[src/rtl/anffl_tex_pkg.sv]
// Shared definitions for the TEX texel fetch path.
//   - texture format encodings
//   - fetch FSM state encoding
//   - texel size (log2 bytes) per format
package anffl_tex_pkg;

  localparam logic [1:0] FMT_RGBA8888 = 2'b00;
  localparam logic [1:0] FMT_RGB565   = 2'b01;
  localparam logic [1:0] FMT_L8       = 2'b10;
  localparam logic [1:0] FMT_RSVD     = 2'b11;

  localparam logic [1:0] ST_IDLE = 2'd0;
  localparam logic [1:0] ST_REQ  = 2'd1;
  localparam logic [1:0] ST_WAIT = 2'd2;
  localparam logic [1:0] ST_OUT  = 2'd3;

  // log2 of the texel size in bytes; the reserved format never addresses memory
  function automatic logic [1:0] texel_shift(input logic [1:0] fmt);
    case (fmt)
      FMT_RGBA8888: texel_shift = 2'd2;
      FMT_RGB565:   texel_shift = 2'd1;
      default:      texel_shift = 2'd0;
    endcase
  endfunction

endpackage

[src/rtl/anffl_tex_texel_unpack.sv]
// Combinational expansion of one memory word into an RGBA8888 texel.
//   fmt   : texture format (anffl_tex_pkg encodings)
//   lane  : byte offset of the texel inside the 32-bit word
//   rdata : raw memory word
//   texel : R[31:24] G[23:16] B[15:8] A[7:0]
module anffl_tex_texel_unpack
  import anffl_tex_pkg::*;
(
  input  logic [1:0]  fmt,
  input  logic [1:0]  lane,
  input  logic [31:0] rdata,
  output logic [31:0] texel
);

  logic [15:0] half;
  logic [7:0]  lum;
  logic [4:0]  r5;
  logic [5:0]  g6;
  logic [4:0]  b5;

  always_comb begin
    half = lane[1] ? rdata[31:16] : rdata[15:0];
    case (lane)
      2'd0:    lum = rdata[7:0];
      2'd1:    lum = rdata[15:8];
      2'd2:    lum = rdata[23:16];
      default: lum = rdata[31:24];
    endcase
    r5 = half[15:11];
    g6 = half[10:5];
    b5 = half[4:0];

    case (fmt)
      // memory stores R in the lowest byte; output wants R in the highest
      FMT_RGBA8888: texel = {rdata[7:0], rdata[15:8], rdata[23:16], rdata[31:24]};
      // replicate MSBs into the vacated LSBs so full-scale maps to 0xFF
      FMT_RGB565:   texel = {r5, r5[4:2], g6, g6[5:4], b5, b5[4:2], 8'hFF};
      FMT_L8:       texel = {lum, lum, lum, 8'hFF};
      default:      texel = 32'h0;
    endcase
  end

endmodule

[src/rtl/anffl_tex_texel_fetch.sv]
// Texel fetch stage: turns (u, v) texel indices into a word read on the
// texture memory port, unpacks the returned word to RGBA8888 and hands it
// to the filter stage. One fetch in flight at a time.
//   in_*       : request handshake, indices, texture descriptor
//   mem_*      : single-word read port (req/gnt, then rvalid/rdata)
//   out_*      : texel handshake towards the filter stage
module anffl_tex_texel_fetch
  import anffl_tex_pkg::*;
#(
  parameter int ADDR_W = 32
) (
  input  logic              clk,
  input  logic              rst_n,
  input  logic              in_valid,
  output logic              in_ready,
  input  logic [15:0]       in_u,
  input  logic [15:0]       in_v,
  input  logic [3:0]        in_widthExp,
  input  logic [3:0]        in_heightExp,
  input  logic [1:0]        in_format,
  input  logic [ADDR_W-1:0] in_base,
  output logic              mem_req,
  output logic [ADDR_W-1:0] mem_addr,
  input  logic              mem_gnt,
  input  logic              mem_rvalid,
  input  logic [31:0]       mem_rdata,
  output logic              out_valid,
  input  logic              out_ready,
  output logic [31:0]       out_texel
);

  logic [1:0]  state;
  logic [1:0]  fmt;
  logic [1:0]  lane;

  logic [15:0] mask_u;
  logic [15:0] mask_v;
  logic [31:0] texel_idx;
  logic [31:0] byte_addr;
  logic [31:0] unpacked;

  // Address generation; out-of-range indices wrap via the power-of-two mask
  always_comb begin
    mask_u    = (16'd1 << in_widthExp) - 16'd1;
    mask_v    = (16'd1 << in_heightExp) - 16'd1;
    texel_idx = ({16'h0, in_v & mask_v} << in_widthExp) + {16'h0, in_u & mask_u};
    byte_addr = 32'(in_base) + (texel_idx << texel_shift(in_format));
  end

  anffl_tex_texel_unpack u_unpack (
    .fmt   (fmt),
    .lane  (lane),
    .rdata (mem_rdata),
    .texel (unpacked)
  );

  assign in_ready = (state == ST_IDLE);

  always_ff @(posedge clk or negedge rst_n) begin
    if (!rst_n) begin
      state     <= ST_IDLE;
      fmt       <= FMT_RGBA8888;
      lane      <= 2'd0;
      mem_req   <= 1'b0;
      mem_addr  <= '0;
      out_valid <= 1'b0;
      out_texel <= 32'h0;
    end else begin
      case (state)
        ST_IDLE: begin
          if (in_valid) begin
            fmt <= in_format;
            if (in_format == FMT_RSVD) begin
              out_texel <= 32'h0;
              out_valid <= 1'b1;
              state     <= ST_OUT;
            end else begin
              lane     <= byte_addr[1:0];
              mem_addr <= ADDR_W'({byte_addr[31:2], 2'b00});
              mem_req  <= 1'b1;
              state    <= ST_REQ;
            end
          end
        end
        ST_REQ: begin
          if (mem_gnt) begin
            mem_req <= 1'b0;
            state   <= ST_WAIT;
          end
        end
        ST_WAIT: begin
          if (mem_rvalid) begin
            out_texel <= unpacked;
            out_valid <= 1'b1;
            state     <= ST_OUT;
          end
        end
        default: begin
          if (out_ready) begin
            out_valid <= 1'b0;
            state     <= ST_IDLE;
          end
        end
      endcase
    end
  end

endmodule

[config.mk]
export PLATFORM = asap7
export DESIGN_NAME = anffl_tex_texel_fetch
export DESIGN_NICKNAME = d
export VERILOG_FILES = /design/src/rtl/anffl_tex_pkg.sv /design/src/rtl/anffl_tex_texel_unpack.sv /design/src/rtl/anffl_tex_texel_fetch.sv
export SDC_FILE = /design/constraint.sdc
export NUM_CORES = 1
export LEC_CHECK = 0
export BUFFER_PORTS_ARGS = -buffer_cell BUFx2_ASAP7_75t_R
export CAP_MARGIN = 20
export CORE_MARGIN = 1
export CORE_UTILIZATION = 58
export CORNER = TC
export DETAILED_ROUTE_END_ITERATION = 8
export GPL_ROUTABILITY_DRIVEN = 0
export PLACE_DENSITY = 0.83
export SETUP_SLACK_MARGIN = 40.0
export SLEW_MARGIN = 40
export SYNTH_ARGS = -nofsm -noshare
export SYNTH_HDL_FRONTEND = slang
export SYNTH_SLANG_ARGS = --single-unit
[constraint.sdc]
# times in ps, capacitances in fF
create_clock -name clk -period 850 [get_ports clk]
set_clock_uncertainty 10 [all_clocks]
set_input_delay 42.5 -clock clk [delete_from_list [all_inputs] [get_ports clk]]
set_output_delay 42.5 -clock clk [all_outputs]
set_load 1 [all_outputs]
[asap7_excerpts/config.mk]
# Excerpt of asap7/config.mk
# A value set with ?= is a default, which the design's own settings replace.
export DONT_USE_CELLS          = *x1p*_ASAP7* *xp*_ASAP7*
export DONT_USE_CELLS          += SDF* ICG*
export PLACE_DENSITY ?= 0.60
export MIN_ROUTING_LAYER       ?= M2
export MIN_CLK_ROUTING_LAYER   ?= M4
export MAX_ROUTING_LAYER       ?= M7
[asap7_excerpts/tech.lef]
# Excerpt of asap7/lef/asap7_tech_1x_201209.lef
LAYER M2
  TYPE ROUTING ;
  DIRECTION HORIZONTAL ;
  WIDTH 0.018 ;
  PITCH 0.045 0.036 ;
END M2
LAYER M3
  TYPE ROUTING ;
  DIRECTION VERTICAL ;
  PITCH 0.036 ;
  WIDTH 0.018 ;
END M3
LAYER M4
  TYPE ROUTING ;
  DIRECTION HORIZONTAL ;
  PITCH 0.048 ;
  WIDTH 0.024 ;
END M4
LAYER M5
  TYPE ROUTING ;
  DIRECTION VERTICAL ;
  PITCH 0.048 ;
  WIDTH 0.024 ;
END M5
LAYER M6
  TYPE ROUTING ;
  DIRECTION HORIZONTAL ;
  PITCH 0.064 ;
  WIDTH 0.032 ;
END M6
LAYER M7
  TYPE ROUTING ;
  DIRECTION VERTICAL ;
  PITCH 0.064 ;
  WIDTH 0.032 ;
  TYPE ROUTING ;
  DIRECTION VERTICAL ;
END M7
# Excerpt of asap7/lef/asap7sc7p5t_28_R_1x_220121a.lef
SITE asap7sc7p5t
  CLASS CORE ;
  SIZE 0.054 BY 0.270 ;
END asap7sc7p5t
[asap7_excerpts/setRC.tcl]
# Excerpt of asap7/setRC.tcl
# kohm/um and fF/um, for estimates until the routed wires are extracted.
set_layer_rc -layer M2 -resistance 4.62311E-02 -capacitance 1.84542E-01
set_layer_rc -layer M3 -resistance 3.63251E-02 -capacitance 1.53955E-01
set_layer_rc -layer M4 -resistance 2.03083E-02 -capacitance 1.89434E-01
set_layer_rc -layer M5 -resistance 1.93005E-02 -capacitance 1.71593E-01
set_layer_rc -layer M6 -resistance 1.18619E-02 -capacitance 1.76146E-01
set_layer_rc -layer M7 -resistance 1.25311E-02 -capacitance 1.47030E-01
set_wire_rc -signal -resistance 3.23151E-02 -capacitance 1.73323E-01
set_wire_rc -clock -resistance 5.13971E-02 -capacitance 1.44549E-01
[asap7_excerpts/cells.lib]
/* Parts of the Liberty data used for synthesis and timing (excerpt, values as in the source).
   Cells: for some kinds of gate, the type with the most instances after synthesis of the first run.
   It also covers part of the worst setup path after synthesis of the first run. Some of that path's
   arcs have their delay table, in full. All files have the units and conditions of the first. Other
   cells, attributes and tables are omitted. */
/* asap7/lib/NLDM/asap7sc7p5t_AO_RVT_TT_nldm_211120.lib.gz */
library (asap7sc7p5t_AO_RVT_TT_nldm_211120) {
  delay_model : table_lookup;
  capacitive_load_unit (1,ff);
  leakage_power_unit : "1pW";
  time_unit : "1ps";
  voltage_unit : "1V";
  nom_temperature : 25;
  nom_voltage : 0.7;
  operating_conditions (PVT_0P7V_25C) {
    process : 1;
    temperature : 25;
    voltage : 0.7;
  }
  lu_table_template (delay_template_7x7_x1) {
    variable_1 : input_net_transition;
    variable_2 : total_output_net_capacitance;
  }
  cell (AO21x1_ASAP7_75t_R) {
    area : 0.08748;
    leakage_power () {
      value : 121.333;
    }
    pin (Y) {
      direction : output;
      function : "(A1 * A2) + (B)";
      max_capacitance : 46.08;
      timing () {
        related_pin : "A1";
        timing_sense : positive_unate;
        timing_type : combinational;
        cell_fall (delay_template_7x7_x1) {
          index_1 ("5, 10, 20, 40, 80, 160, 320");
          index_2 ("0.72, 1.44, 2.88, 5.76, 11.52, 23.04, 46.08");
          values ( \
            "19.7031, 22.7409, 27.9998, 37.6705, 56.4655, 93.8288, 168.438", \
            "21.1685, 24.2102, 29.479, 39.152, 57.9507, 95.3155, 169.927", \
            "24.4273, 27.4572, 32.7291, 42.4191, 61.2048, 98.5724, 173.187", \
            "29.9196, 33.0527, 38.3962, 48.1216, 66.9248, 104.294, 178.916", \
            "37.4254, 40.6912, 46.1233, 55.9614, 74.99, 112.415, 187.007", \
            "47.9508, 51.4268, 57.055, 66.9553, 86.0345, 123.617, 198.318", \
            "62.997, 66.9094, 72.9047, 83.1086, 101.932, 139.464, 214.216" \
          );
        }
      }
    }
    pin (A1) {
      direction : input;
      capacitance : 0.556025;
      rise_capacitance : 0.556025;
      fall_capacitance : 0.547479;
    }
    pin (A2) {
      direction : input;
      capacitance : 0.57002;
      rise_capacitance : 0.57002;
      fall_capacitance : 0.56961;
    }
    pin (B) {
      direction : input;
      capacitance : 0.570737;
      rise_capacitance : 0.56451;
      fall_capacitance : 0.570737;
    }
  }
}
/* asap7/lib/NLDM/asap7sc7p5t_INVBUF_RVT_TT_nldm_220122.lib.gz */
library (asap7sc7p5t_INVBUF_RVT_TT_nldm_211120) {
  cell (INVx1_ASAP7_75t_R) {
    area : 0.04374;
    leakage_power () {
      value : 51.1588;
    }
    pin (Y) {
      direction : output;
      function : "!A";
      max_capacitance : 46.08;
    }
    pin (A) {
      direction : input;
      capacitance : 0.619928;
      rise_capacitance : 0.619928;
      fall_capacitance : 0.619647;
    }
  }
}
/* asap7/lib/NLDM/asap7sc7p5t_SEQ_RVT_TT_nldm_220123.lib */
library (asap7sc7p5t_SEQ_RVT_TT_nldm_220123) {
  cell (DFFASRHQNx1_ASAP7_75t_R) {
    area : 0.37908;
    leakage_power () {
      value : 288.555;
    }
    pin (QN) {
      direction : output;
      function : "IQN";
      max_capacitance : 46.08;
    }
    pin (CLK) {
      direction : input;
      capacitance : 0.462899;
      rise_capacitance : 0.462899;
      fall_capacitance : 0.461096;
    }
    pin (D) {
      direction : input;
      capacitance : 0.561679;
      rise_capacitance : 0.561679;
      fall_capacitance : 0.558755;
    }
    pin (RESETN) {
      direction : input;
      capacitance : 0.73979;
      rise_capacitance : 0.73979;
      fall_capacitance : 0.737324;
    }
    pin (SETN) {
      direction : input;
      capacitance : 1.07945;
      rise_capacitance : 1.07724;
      fall_capacitance : 1.07945;
    }
    ff (IQN,IQNN) {
      clear : "!SETN";
      clocked_on : "CLK";
      next_state : "!D";
      preset : "!RESETN";
    }
  }
}
/* asap7/lib/NLDM/asap7sc7p5t_SIMPLE_RVT_TT_nldm_211120.lib.gz */
library (asap7sc7p5t_SIMPLE_RVT_TT_nldm_211120) {
  lu_table_template (delay_template_7x7_x1) {
    variable_1 : input_net_transition;
    variable_2 : total_output_net_capacitance;
  }
  cell (AND2x2_ASAP7_75t_R) {
    area : 0.08748;
    leakage_power () {
      value : 149.786;
    }
    pin (Y) {
      direction : output;
      function : "(A * B)";
      max_capacitance : 92.16;
      timing () {
        related_pin : "A";
        timing_sense : positive_unate;
        timing_type : combinational;
        cell_fall (delay_template_7x7_x1) {
          index_1 ("5, 10, 20, 40, 80, 160, 320");
          index_2 ("1.44, 2.88, 5.76, 11.52, 23.04, 46.08, 92.16");
          values ( \
            "19.9919, 23.1239, 28.4419, 38.1415, 57.0317, 94.551, 169.473", \
            "21.725, 24.9537, 30.1952, 40.002, 58.8645, 96.4032, 171.287", \
            "25.4196, 28.5315, 33.8085, 43.554, 62.4467, 99.9708, 174.893", \
            "32.0602, 35.2617, 40.5906, 50.3558, 69.2527, 106.786, 181.715", \
            "42.0096, 45.4473, 51.0381, 60.9304, 79.8153, 117.313, 192.227", \
            "56.0245, 59.8294, 65.762, 75.786, 94.7709, 132.358, 207.182", \
            "75.3548, 79.7091, 86.2756, 96.7841, 115.751, 153.2, 228.1" \
          );
        }
      }
    }
    pin (A) {
      direction : input;
      capacitance : 0.483326;
      rise_capacitance : 0.483326;
      fall_capacitance : 0.470103;
    }
    pin (B) {
      direction : input;
      capacitance : 0.526322;
      rise_capacitance : 0.526025;
      fall_capacitance : 0.526322;
    }
  }
}
---- Use of the excerpt's cells after synthesis of the first run ----
cells by type
  cell              number  area (sq um)
  AND2x2            118     10.323
  AO21x1            106     9.273
  INVx1             106     4.636
  DFFASRHQNx1       70      26.536
  other types (46)  668     79.024
  total             1068    129.791

---- Worst setup path after synthesis of the first run, arc by arc ----
OpenSTA, ideal clock, no wires.
launch
  path kind ............................... input-to-reg
  input arrival ........................... 42.5 ps
arc by arc
  cell      timing arc  edge in and out  input transition (ps)  load capacitance (fF)  arc delay (ps)
  BUFx3     A->Y        rise->rise       0.0                    4.60                   18.5
  INVx1     A->Y        rise->fall       17.7                   2.21                   15.3
  BUFx3     A->Y        fall->fall       18.6                   5.97                   27.7
  BUFx2     A->Y        fall->fall       18.0                   5.48                   30.8
  AND2x2    A->Y        fall->fall       22.8                   3.28                   30.2
  AO21x1    A2->Y       fall->fall       16.9                   0.99                   23.6
  AO22x1    A2->Y       fall->fall       11.8                   2.00                   31.8
  FAx1      B->CON      fall->rise       19.6                   0.62                   24.2
  INVx1     A->Y        rise->fall       34.4                   1.49                   16.8
  FAx1      CI->CON     fall->rise       18.3                   0.62                   21.8
  INVx1     A->Y        rise->fall       34.0                   2.54                   21.3
  OR2x2     B->Y        fall->fall       24.4                   1.36                   28.4
  AND2x2    B->Y        fall->fall       11.1                   0.88                   19.9
  AOI221x1  B1->Y       fall->rise       8.6                    2.08                   22.1
  AO21x1    A2->Y       rise->rise       37.0                   1.79                   29.5
  OAI21x1   B->Y        rise->fall       20.5                   1.49                   15.3
  FAx1      CI->CON     fall->rise       19.0                   1.59                   29.8
  INVx1     A->Y        rise->fall       48.0                   1.13                   16.9
  MAJx2     B->Y        fall->fall       18.6                   0.96                   31.3
  MAJx2     C->Y        fall->fall       10.6                   1.84                   29.9
  AO211x2   A2->Y       fall->fall       13.6                   1.09                   25.2
  AO21x1    A1->Y       fall->fall       9.5                    0.99                   22.2
  AO221x1   B1->Y       fall->fall       11.6                   0.92                   29.6
  XOR2x2    A->Y        fall->rise       13.6                   0.58                   32.7
  OA21x2    A2->Y       rise->rise       9.1                    0.56                   19.5
at the end point
  arrival time ............................ 656.7 ps
  required time ........................... 821.1 ps
  path slack .............................. 164.5 ps

==> results.ini, run 1 <==
[clock_tree]
clock_path_buffers = 2
cts_tree = done
cts_buffers = 9
root_buffer = BUFx4
cts_max_level = 3
clk_latency_ps = 64
cts.clk_slew.worst_paths_ps = 25
cts_sinks = 70

[synthesis]
syn-cell-area_um2 = 129.8
ys.warnings.count = 1
synth_compound_area_share_pct = 37.55
ys.flop_type = DFFASRHQNx1
syn_avg_cell_area_um2 = 0.1215
synth_xor_area_share_pct = 7.055
async_reset_ff_share_pct = 100.0
yosysSeqAreaShare_pct = 20.44
synth_seq_cells = 70
yosys.area_share.simple_pct = 24.01
synth-adder-area-share_pct = 3.055
yosysUniqueCellTypes = 50
synth_comb_area_leader = compound AO/OA/AOI/OAI gates
syn_inst = 1068

[critical_path]
crit_path_start_kind = input pin
path_class = input pin to register
cp_max_fo = 26
cp.required_ps = 885
arrival_ps = 724
endpoint_kind = register

[grt]
track_usage_pct = 12.69
grt_pass1_vias = 9778
gr-total-overflow = 0
grt_pass1_wl_um = 4795
grt_max_degree = 59

[routing]
via_per_inst = 7.973
first_pass_iters = 4
drt_iter0_markers = 310
avgRoutedWirePerCell_um = 2.182
via_count = 11120
ant_nets = 0
drc = 0
wirelength_um = 3042

[floorplan]
rows = 55
ios = 179
fp.dieW_um = 16.96
fp.dieArea_um2 = 287.6
initial_core_util_pct = 58.64
fp.coreArea_um2 = 221.3
die_h_um = 16.96

[final_layout]
final_layout_size_suffix_gt1_share_pct = 46.65
synthToLayoutAreaGrowth_pct = 14.12
nets = 1395
postLayoutCellArea_um2 = 148.1
antenna_cells = 0

[timing]
worst_slew_pin_slew_ps = 159.7
fmax_mhz = 1452
setup_tns_ps = 0
report.final.hold_viol_count = 0
setup_slack_ps = 161.3
finalCritPeriodShare_pct = 81.02
relSlewSlack_pct = 50.09
drv_slew = 0
rsz0062_at_grt = false
final.min_clock_period_ps = 688.7
setup_violations = 0

[pwr]
cellInternalPower_mw = 0.4149
total_power_mw = 0.7095
power_density_nw_per_um2 = 4790
combPwrFrac_pct = 63.0
ir_drop_mv = 1.996
p_switching_mw = 0.2945
p_leak_nw = 110.0
power_frac_seq_pct = 27.3
switching_share_pct = 41.51
p_clk_share_pct = 9.7

[job]
maxCapViolCount = 0

[place]
post-place-ws_ps = 98.50
dpl_cell_area_um2 = 145.0
dp_hpwl_um = 2452
port_buffers = 174

[min_path]
hold_class = input pin to register

[run_status]
outcome = finished, final reports clean

## cells in the mapped netlist (15+ instances only)
library cell | n | area (µm²)
NAND2x1 | 43 | 3.762
DFFASRHQNx1 | 70 | 26.54
AOI21x1 | 30 | 3.499
NOR2x1 | 32 | 2.799
MAJx2 | 24 | 3.149
OA21x2 | 58 | 5.919
OA211x2 | 43 | 5.016
XNOR2x2 | 25 | 4.010
XOR2x2 | 31 | 4.972
AO21x1 | 106 | 9.273
INVx1 | 106 | 4.636
AO32x1 | 15 | 1.750
OAI21x1 | 34 | 3.966
BUFx2 | 52 | 3.791
OR2x2 | 34 | 2.974
AND2x2 | 118 | 10.32
AO221x1 | 22 | 3.208
AND3x1 | 50 | 4.374
OR3x1 | 33 | 2.887
AND4x1 | 19 | 1.939
## cells by family (layout without fill, tap and decap cells)
logic type	Yosys count	after routing
fa+ha+maj	28	28
simple gates	345	345
buf+inv	171	317
xor+xnor	57	57
compound gates	395	395
other cells	2	72
flops	70	70
## path summary, 6_finish.rpt
| check | end | slack (ps) | depth (start not counted) | from |
|---|---|---|---|---|
| min in group asynchronous | mem_addr[31] | 8 | 4 | rst_n |
| max in group asynchronous | state[0] | 735 | 6 | rst_n |
| worst max-delay path | mem_addr[30] | 161 | 23 | in_heightExp[3] |
| worst max register to register | mem_addr[28] | 513 | 7 | state[1] |
| worst min register to register | out_texel[23] | 45 | 1 | out_texel[23] |
| worst min-delay path | lane[0] | 3 | 4 | in_base[0] |
## flip-flops by register name, summed over array words and instances (netlist names)
| signal | count |
|---|---|
| out_valid | 1 |
| out_texel | 32 |
| fmt | 2 |
| mem_req | 1 |
| mem_addr | 30 |
| state | 2 |
| lane | 2 |
## worst max-delay path, stage by stage
cell and delay (ps):
BUFx2 46, OR4x2 68, AO32x1 46, AO21x1 29, AO22x1 33, FAx1 25, INVx1 17, FAx1 23
INVx1 22, OR2x2 29, AND2x2 20, AOI221x1 25, AO21x1 31, OAI21x1 16, FAx1 31, INVx1 18
MAJx2 32, MAJx2 31, AO211x2 26, AO21x1 23, AO221x1 31, XOR2x2 34, OA21x2 21
## area by class of cell
cell class                      instances  area [µm²]
Sequential cell                        70       26.54
Tap cell                              110       3.208
Fill cell                            1288       73.21
Clock buffer                           10       1.094
Tie cell                               72       3.149
Timing Repair Buffer                  195       15.43
Multi-Input combinational cell        825       93.02
Clock inverter                          6       1.050
Inverter                              106       4.636
## cell usage in the layout (no fill, tap or decap), drive strengths merged, types with 4 or more instances in the layout
cell	n
OA33	5
OA31	11
TIEHI	70
AND3	50
XNOR2	26
OR4	5
AOI221	7
AO32	16
AND5	4
AO211	10
NOR2	33
BUF	205
XOR2	31
AO22	8
FA	4
OA211	43
AO31	11
AOI21	30
OAI21	34
INV	110
OR3	33
MAJ	24
DFFASRHQN	70
AO21	107
OAI22	11
AOI211	7
OA21	58
AND2	119
NAND2	43
AND4	19
OR2	34
AO221	22
## layer usage
| layer | up-vias | GRT usage, % | routed length, µm |
|---|---|---|---|
| M1 | 4182 | - | - |
| M2 | 5937 | 32.02 | 1131 |
| M3 | 871 | 23.86 | 1389 |
| M4 | 125 | 2.832 | 396 |
| M5 | 0 | 3.533 | 125 |
| M6 | 0 | 0 | 0 |
| M7 | - | 0 | 0 |
## metrics by stage
step / instances / hold WS, ps / utilization [%]
after CTS: 1392 / 0.7536 / 66.63
final: 1394 / 2.791 / 66.92
after global routing: 1394 / 0.3433 / 66.92
after floorplan: 1138 / 11.34 / -
after detailed placement: 1372 / 39.91 / 65.53
after global placement: 1365 / 39.75 / 65.03
## power groups by stage
| stage | clock, mW | combinational [mW] | sequential (mW) |
|---|---|---|---|
| 3_3_place_gp | 0 | 0.425 | 0.201 |
| 4_1_cts | 0.0697 | 0.445 | 0.194 |
| 3_5_place_dp | 0 | 0.443 | 0.197 |
| 5_1_grt | 0.0726 | 0.468 | 0.197 |
| 6_report | 0.0689 | 0.447 | 0.194 |
| 2_1_floorplan | 0 | 0.361 | 0.185 |
## timing repair
action / CTS / global route
hold buffers: 4 / 0
setup buffers: 0 / 0
hold endpoints to repair: 13 / 0
gates resized for setup: 0 / 0
endpoints found under the setup margin: 0 / 0
No activity file was read; power rests on OpenSTA's default activity.
==> run 2, diff against run 1 <==
--- a/config.mk
+++ b/config.mk
@@ -8,11 +8,11 @@
 export BUFFER_PORTS_ARGS = -buffer_cell BUFx2_ASAP7_75t_R
 export CAP_MARGIN = 20
 export CORE_MARGIN = 1
-export CORE_UTILIZATION = 58
+export CORE_UTILIZATION = 53
 export CORNER = TC
 export DETAILED_ROUTE_END_ITERATION = 8
 export GPL_ROUTABILITY_DRIVEN = 0
-export PLACE_DENSITY = 0.83
+export PLACE_DENSITY = 0.8
 export SETUP_SLACK_MARGIN = 40.0
 export SLEW_MARGIN = 40
 export SYNTH_ARGS = -nofsm -noshare
==> constraint.sdc (replaced) <==
# times in ps, capacitances in fF
create_clock -name clk -period 570 [get_ports clk]
set_clock_uncertainty 10 [all_clocks]
set_input_delay 28.5 -clock clk [delete_from_list [all_inputs] [get_ports clk]]
set_output_delay 28.5 -clock clk [all_outputs]
set_load 1 [all_outputs]
==> results.ini, run 2 (synthesis gave the netlist of run 1 again) <==
[run_status]
outcome = finished with violations
violations = negative hold slack, negative setup slack

[timing]
worst_slew_pin_slew_ps = 152.0
fin_hold_ws_ps = -0.4721
fmax_mhz = 1753
rsz0062_at_grt = true
drv_slew = 0
setup_slack_ps = -0.4554
setup_violations = 1
finalCritPeriodShare_pct = 100.1
final.min_clock_period_ps = 570.5
relSlewSlack_pct = 52.49
report.final.hold_viol_count = 1

[routing]
via_count = 11750
drc = 0
drt_iter0_markers = 292
drt-m2-wl_um = 1206
wirelength_um = 3233
m3_length_um = 1536
via_per_inst = 7.539
wl_m4_um = 375
avgRoutedWirePerCell_um = 2.074
first_pass_iters = 4
routed.top_layer = M5
ant_nets = 0

[clock_tree]
cts_buffers = 9
cts.clk_slew.worst_paths_ps = 27
cts_sinks = 70
root_buffer = BUFx4
cts_max_level = 3
cts_tree = done
clk_latency_ps = 68
clock_path_buffers = 2

[critical_path]
cp.required_ps = 607
r2r_start = state[1]
reg2regPathDepth = 8
crit_path_start_kind = input pin
cp_max_fo = 4
path_class = input pin to register
r2r_slack_ps = 217
r2r_end = mem_addr[28]
endpoint_kind = register
arrival_ps = 608

[final_layout]
regArea_um2 = 26.54
antenna_cells = 0
post-route-util_pct = 67.53
postLayoutCellArea_um2 = 162.2
final_layout_size_suffix_gt1_share_pct = 53.15
final_cell_mix = BUFx2 (211), BUFx3 (127), AND2x2 (118), INVx1 (105), AO21x1 (104)
top_regs = out_texel (32), mem_addr (30)
multi_input_area_um2 = 93.21
top_register = out_texel
finalNonFillerCells = 1559
largest_register_ffs = 32
nets = 1556
layout_commonest_cell = BUFx2
synthToLayoutAreaGrowth_pct = 24.97
nFillCells = 1285

[grt]
grt_max_degree = 37
grt_pass1_vias = 10470
track_usage_pct = 12.49
gr-total-overflow = 0
grt_pass1_wl_um = 5080

[floorplan]
initial_core_util_pct = 54.04
die_h_um = 17.65
fp.dieArea_um2 = 311.5
rows = 57
fp.coreArea_um2 = 240.2
ios = 179
fp.dieW_um = 17.65

[place]
dp_hpwl_um = 2640
dpl_cell_area_um2 = 155.7
dp.cells = 1493
port_buffers = 174

[min_path]
hold_class = input pin to asynchronous set/reset pin

[pwr]
total_power_mw = 1.098
ir_drop_mv = 3.198
power_density_nw_per_um2 = 6772
p_leak_nw = 128.7

[job]
maxCapViolCount = 0

-- run 2: area by class of cell --
class | instances | share of cell area [%]
Inverter | 106 | 2.867
Multi-Input combinational cell | 825 | 57.47
Sequential cell | 70 | 16.36
Tie cell | 72 | 1.942
Clock inverter | 7 | 0.6742
Tap cell | 114 | 2.049
Timing Repair Buffer | 356 | 18.08
Clock buffer | 9 | 0.5663
-- run 2: layer usage --
| layer | up-vias | global-route usage (%) |
|---|---|---|
| M1 | 4503 | - |
| M2 | 6250 | 30.49 |
| M3 | 868 | 24.69 |
| M4 | 132 | 2.827 |
| M5 | 0 | 2.965 |
| M6 | 0 | 0 |
| M7 | - | 0.03708 |
-- run 2: power breakdown --
group,total [mW],switching (mW),internal [mW]
combinational,0.713,0.335,0.378
sequential,0.287,0.0539,0.234
clock,0.0981,0.0625,0.0356
-- run 2: worst max-delay path by stage --
stage / from / endpoint / slack (ps) / depth (start not counted)
2_1_floorplan: in_heightExp[1] / mem_addr[30] / -78 / 23
3_3_place_gp: in_heightExp[3] / mem_addr[30] / -72 / 23
3_5_place_dp: in_heightExp[3] / mem_addr[30] / -79 / 23
4_1_cts: in_heightExp[1] / mem_addr[30] / 4 / 23
5_1_grt: in_heightExp[1] / mem_addr[30] / -16 / 23
6_report: in_heightExp[1] / mem_addr[30] / -0.5 / 23
-- run 2: worst max-delay path: stages --
cell and delay (ps):
BUFx12f 13, OR4x2 50, AO32x1 38, AO21x1 27
AO22x2 30, FAx1 20, INVx1 18, FAx1 24
INVx1 16, OR2x2 27, AND2x2 20, AOI221x1 19
AO21x1 27, OAI21x1 17, FAx1 29, INVx1 13
MAJx2 27, MAJx2 29, AO211x2 27, AO21x1 23
AO221x1 30, XOR2x2 34, OA21x2 20
-- run 2: through the flow --
stage	hold WS [ps]	setup WS, ps	TNS, ps
2_1_floorplan	-2.663	-77.78	-422.0
3_3_place_gp	46.52	-72.10	-702.8
3_5_place_dp	46.87	-78.73	-857.8
4_1_cts	0.3941	4.059	0
5_1_grt	0.5182	-16.11	-16.87
6_report	-0.4721	-0.4554	-0.4554
-- run 2: what timing repair did --
| action | in CTS | in global routing |
|---|---|---|
| hold buffers | 41 | 0 |
| endpoints found under the hold margin | 76 | 0 |
| pin swaps | 16 | 18 |
| setup endpoints to repair | 17 | 18 |
| setup buffers | 4 | 5 |
| gates resized for setup | 15 | 6 |
==> run 3, diff against run 2 <==
--- a/config.mk
+++ b/config.mk
@@ -14,6 +14,7 @@
 export GPL_ROUTABILITY_DRIVEN = 0
 export PLACE_DENSITY = 0.8
 export SETUP_SLACK_MARGIN = 40.0
+export SKIP_CTS_REPAIR_TIMING = 1
 export SLEW_MARGIN = 40
 export SYNTH_ARGS = -nofsm -noshare
 export SYNTH_HDL_FRONTEND = slang
==> results.ini, run 3 (synthesis gave the netlist of run 1 again) <==
[clock_tree]
cts_max_level = 3
clk_latency_ps = 67
cts.clk_slew.worst_paths_ps = 27
cts_tree = done
root_buffer = BUFx4
clock_path_buffers = 2
cts_sinks = 70
cts_buffers = 9

[place]
dpl_cell_area_um2 = 155.7
dp.cells = 1493
post-place-ws_ps = -78.73
port_buffers = 174
dp_hpwl_um = 2640

[timing]
drv_slew = 0
setup_slack_ps = -2.158
rsz0062_at_grt = true
final.min_clock_period_ps = 572.2
finalCritPeriodShare_pct = 100.4
report.final.hold_viol_count = 0
relSlewSlack_pct = 51.69
setup_violations = 1
fin_hold_ws_ps = 3.305
fmax_mhz = 1748
worst_slew_pin_slew_ps = 154.6

[final_layout]
top_regs = out_texel (32), mem_addr (30)
synthToLayoutAreaGrowth_pct = 25.14
nets = 1557
nFillCells = 1293
largest_register_ffs = 32
antenna_cells = 0
top_register = out_texel
finalNonFillerCells = 1560
final_cell_mix = BUFx2 (213), BUFx3 (127), AND2x2 (118), AO21x1 (105), INVx1 (105)
postLayoutCellArea_um2 = 162.4
final_layout_size_suffix_gt1_share_pct = 53.04
layout_commonest_cell = BUFx2

[pwr]
p_leak_nw = 129.1
ir_drop_mv = 3.177
total_power_mw = 1.102
power_density_nw_per_um2 = 6784

[routing]
drt_iter0_markers = 285
first_pass_iters = 4
drc = 0
ant_nets = 0
wirelength_um = 3276
via_per_inst = 7.566
avgRoutedWirePerCell_um = 2.100
via_count = 11800

[min_path]
holdPathStages = 5
hold_class = input pin to register

[grt]
grt_pass1_wl_um = 4960
track_usage_pct = 12.20
grt_pass1_vias = 10210
grt_max_degree = 44
gr-total-overflow = 0

[critical_path]
crit_path_max_incr_delay_ps = 38
crit_chain = BUFx12f > BUFx3 > OR3x1 > AO32x1 > AO21x1 > AO22x2 > FAx1 > INVx1 > FAx1 > INVx1 > OR2x2 > AND2x2 > AOI221x1 > AO21x1 > OAI21x1 > FAx1 > INVx1 > MAJx2 > MAJx2 > AO211x2 > AO21x1 > AO221x1 > XOR2x2 > OA21x2
cp_max_fo = 3
crit_path_start_kind = input pin
path_buf_inv = 5
r2r_slack_ps = 218
reg2regPathDepth = 8
endpoint_kind = register
crit_family = compound AO/OA/AOI/OAI gates
r2r_start = state[1]
slowest_stage = AO32x1
r2r_end = mem_addr[28]
path_class = input pin to register
arrival_ps = 609
cp-startpoint = in_heightExp[1]
cp.required_ps = 607
crit_path_end = mem_addr[30]
cp.depth = 24

[run_status]
violations = negative setup slack
outcome = finished with violations

[job]
maxCapViolCount = 0

[floorplan]
ios = 179
rows = 57
fp.dieArea_um2 = 311.5
fp.coreArea_um2 = 240.2
fp.dieW_um = 17.65
die_h_um = 17.65
initial_core_util_pct = 54.04

-- run 3: report_power, final --
group	internal (mW)	switching [mW]	leakage (nW)
sequential	0.234	0.0542	12.0
combinational	0.379	0.337	115
clock	0.0356	0.0625	1.90
-- run 3: final cells by class --
type | count | area [µm²] | area share [%]
tie | 72 | 3.149 | 1.939
timing repair buffer | 357 | 29.61 | 18.23
tap | 114 | 3.324 | 2.047
clock inverter | 7 | 1.094 | 0.6733
sequential | 70 | 26.54 | 16.34
clock buffer | 9 | 0.9185 | 0.5655
inverter | 106 | 4.651 | 2.864
multi-input combinational | 825 | 93.14 | 57.34
-- run 3: metal layers --
layer / vias to the layer above / wire (µm) / track usage (%)
M7: - / 0 / 0.03708
M6: 0 / 0 / 0
M5: 0 / 107 / 2.833
M4: 117 / 374 / 2.942
M3: 880 / 1568 / 23.98
M2: 6301 / 1226 / 29.83
M1: 4505 / - / -
-- run 3: worst min path at each step --
stage	from	end	slack, ps
final	mem_rdata[6]	out_texel[30]	3
after global routing	in_base[5]	mem_addr[5]	3
after CTS	in_format[0]	fmt[0]	-22
after detailed placement	out_texel[30]	out_texel[30]	47
after global placement	out_texel[29]	out_texel[29]	47
after floorplan	rst_n	fmt[0]	-3
-- run 3: tightest hold or removal path, stage by stage --
cell and delay, ps:
BUFx2 15, BUFx2 19, AOI21x1 10, AO21x1 19
OAI21x1 7
-- run 3: stage by stage --
step / utilization, % / TNS (ps)
floorplan: - / -422.0
global placement: 64.42 / -702.8
detailed placement: 64.85 / -857.8
CTS: 65.68 / -9.527
global route: 67.63 / -21.45
finish: 67.63 / -2.158
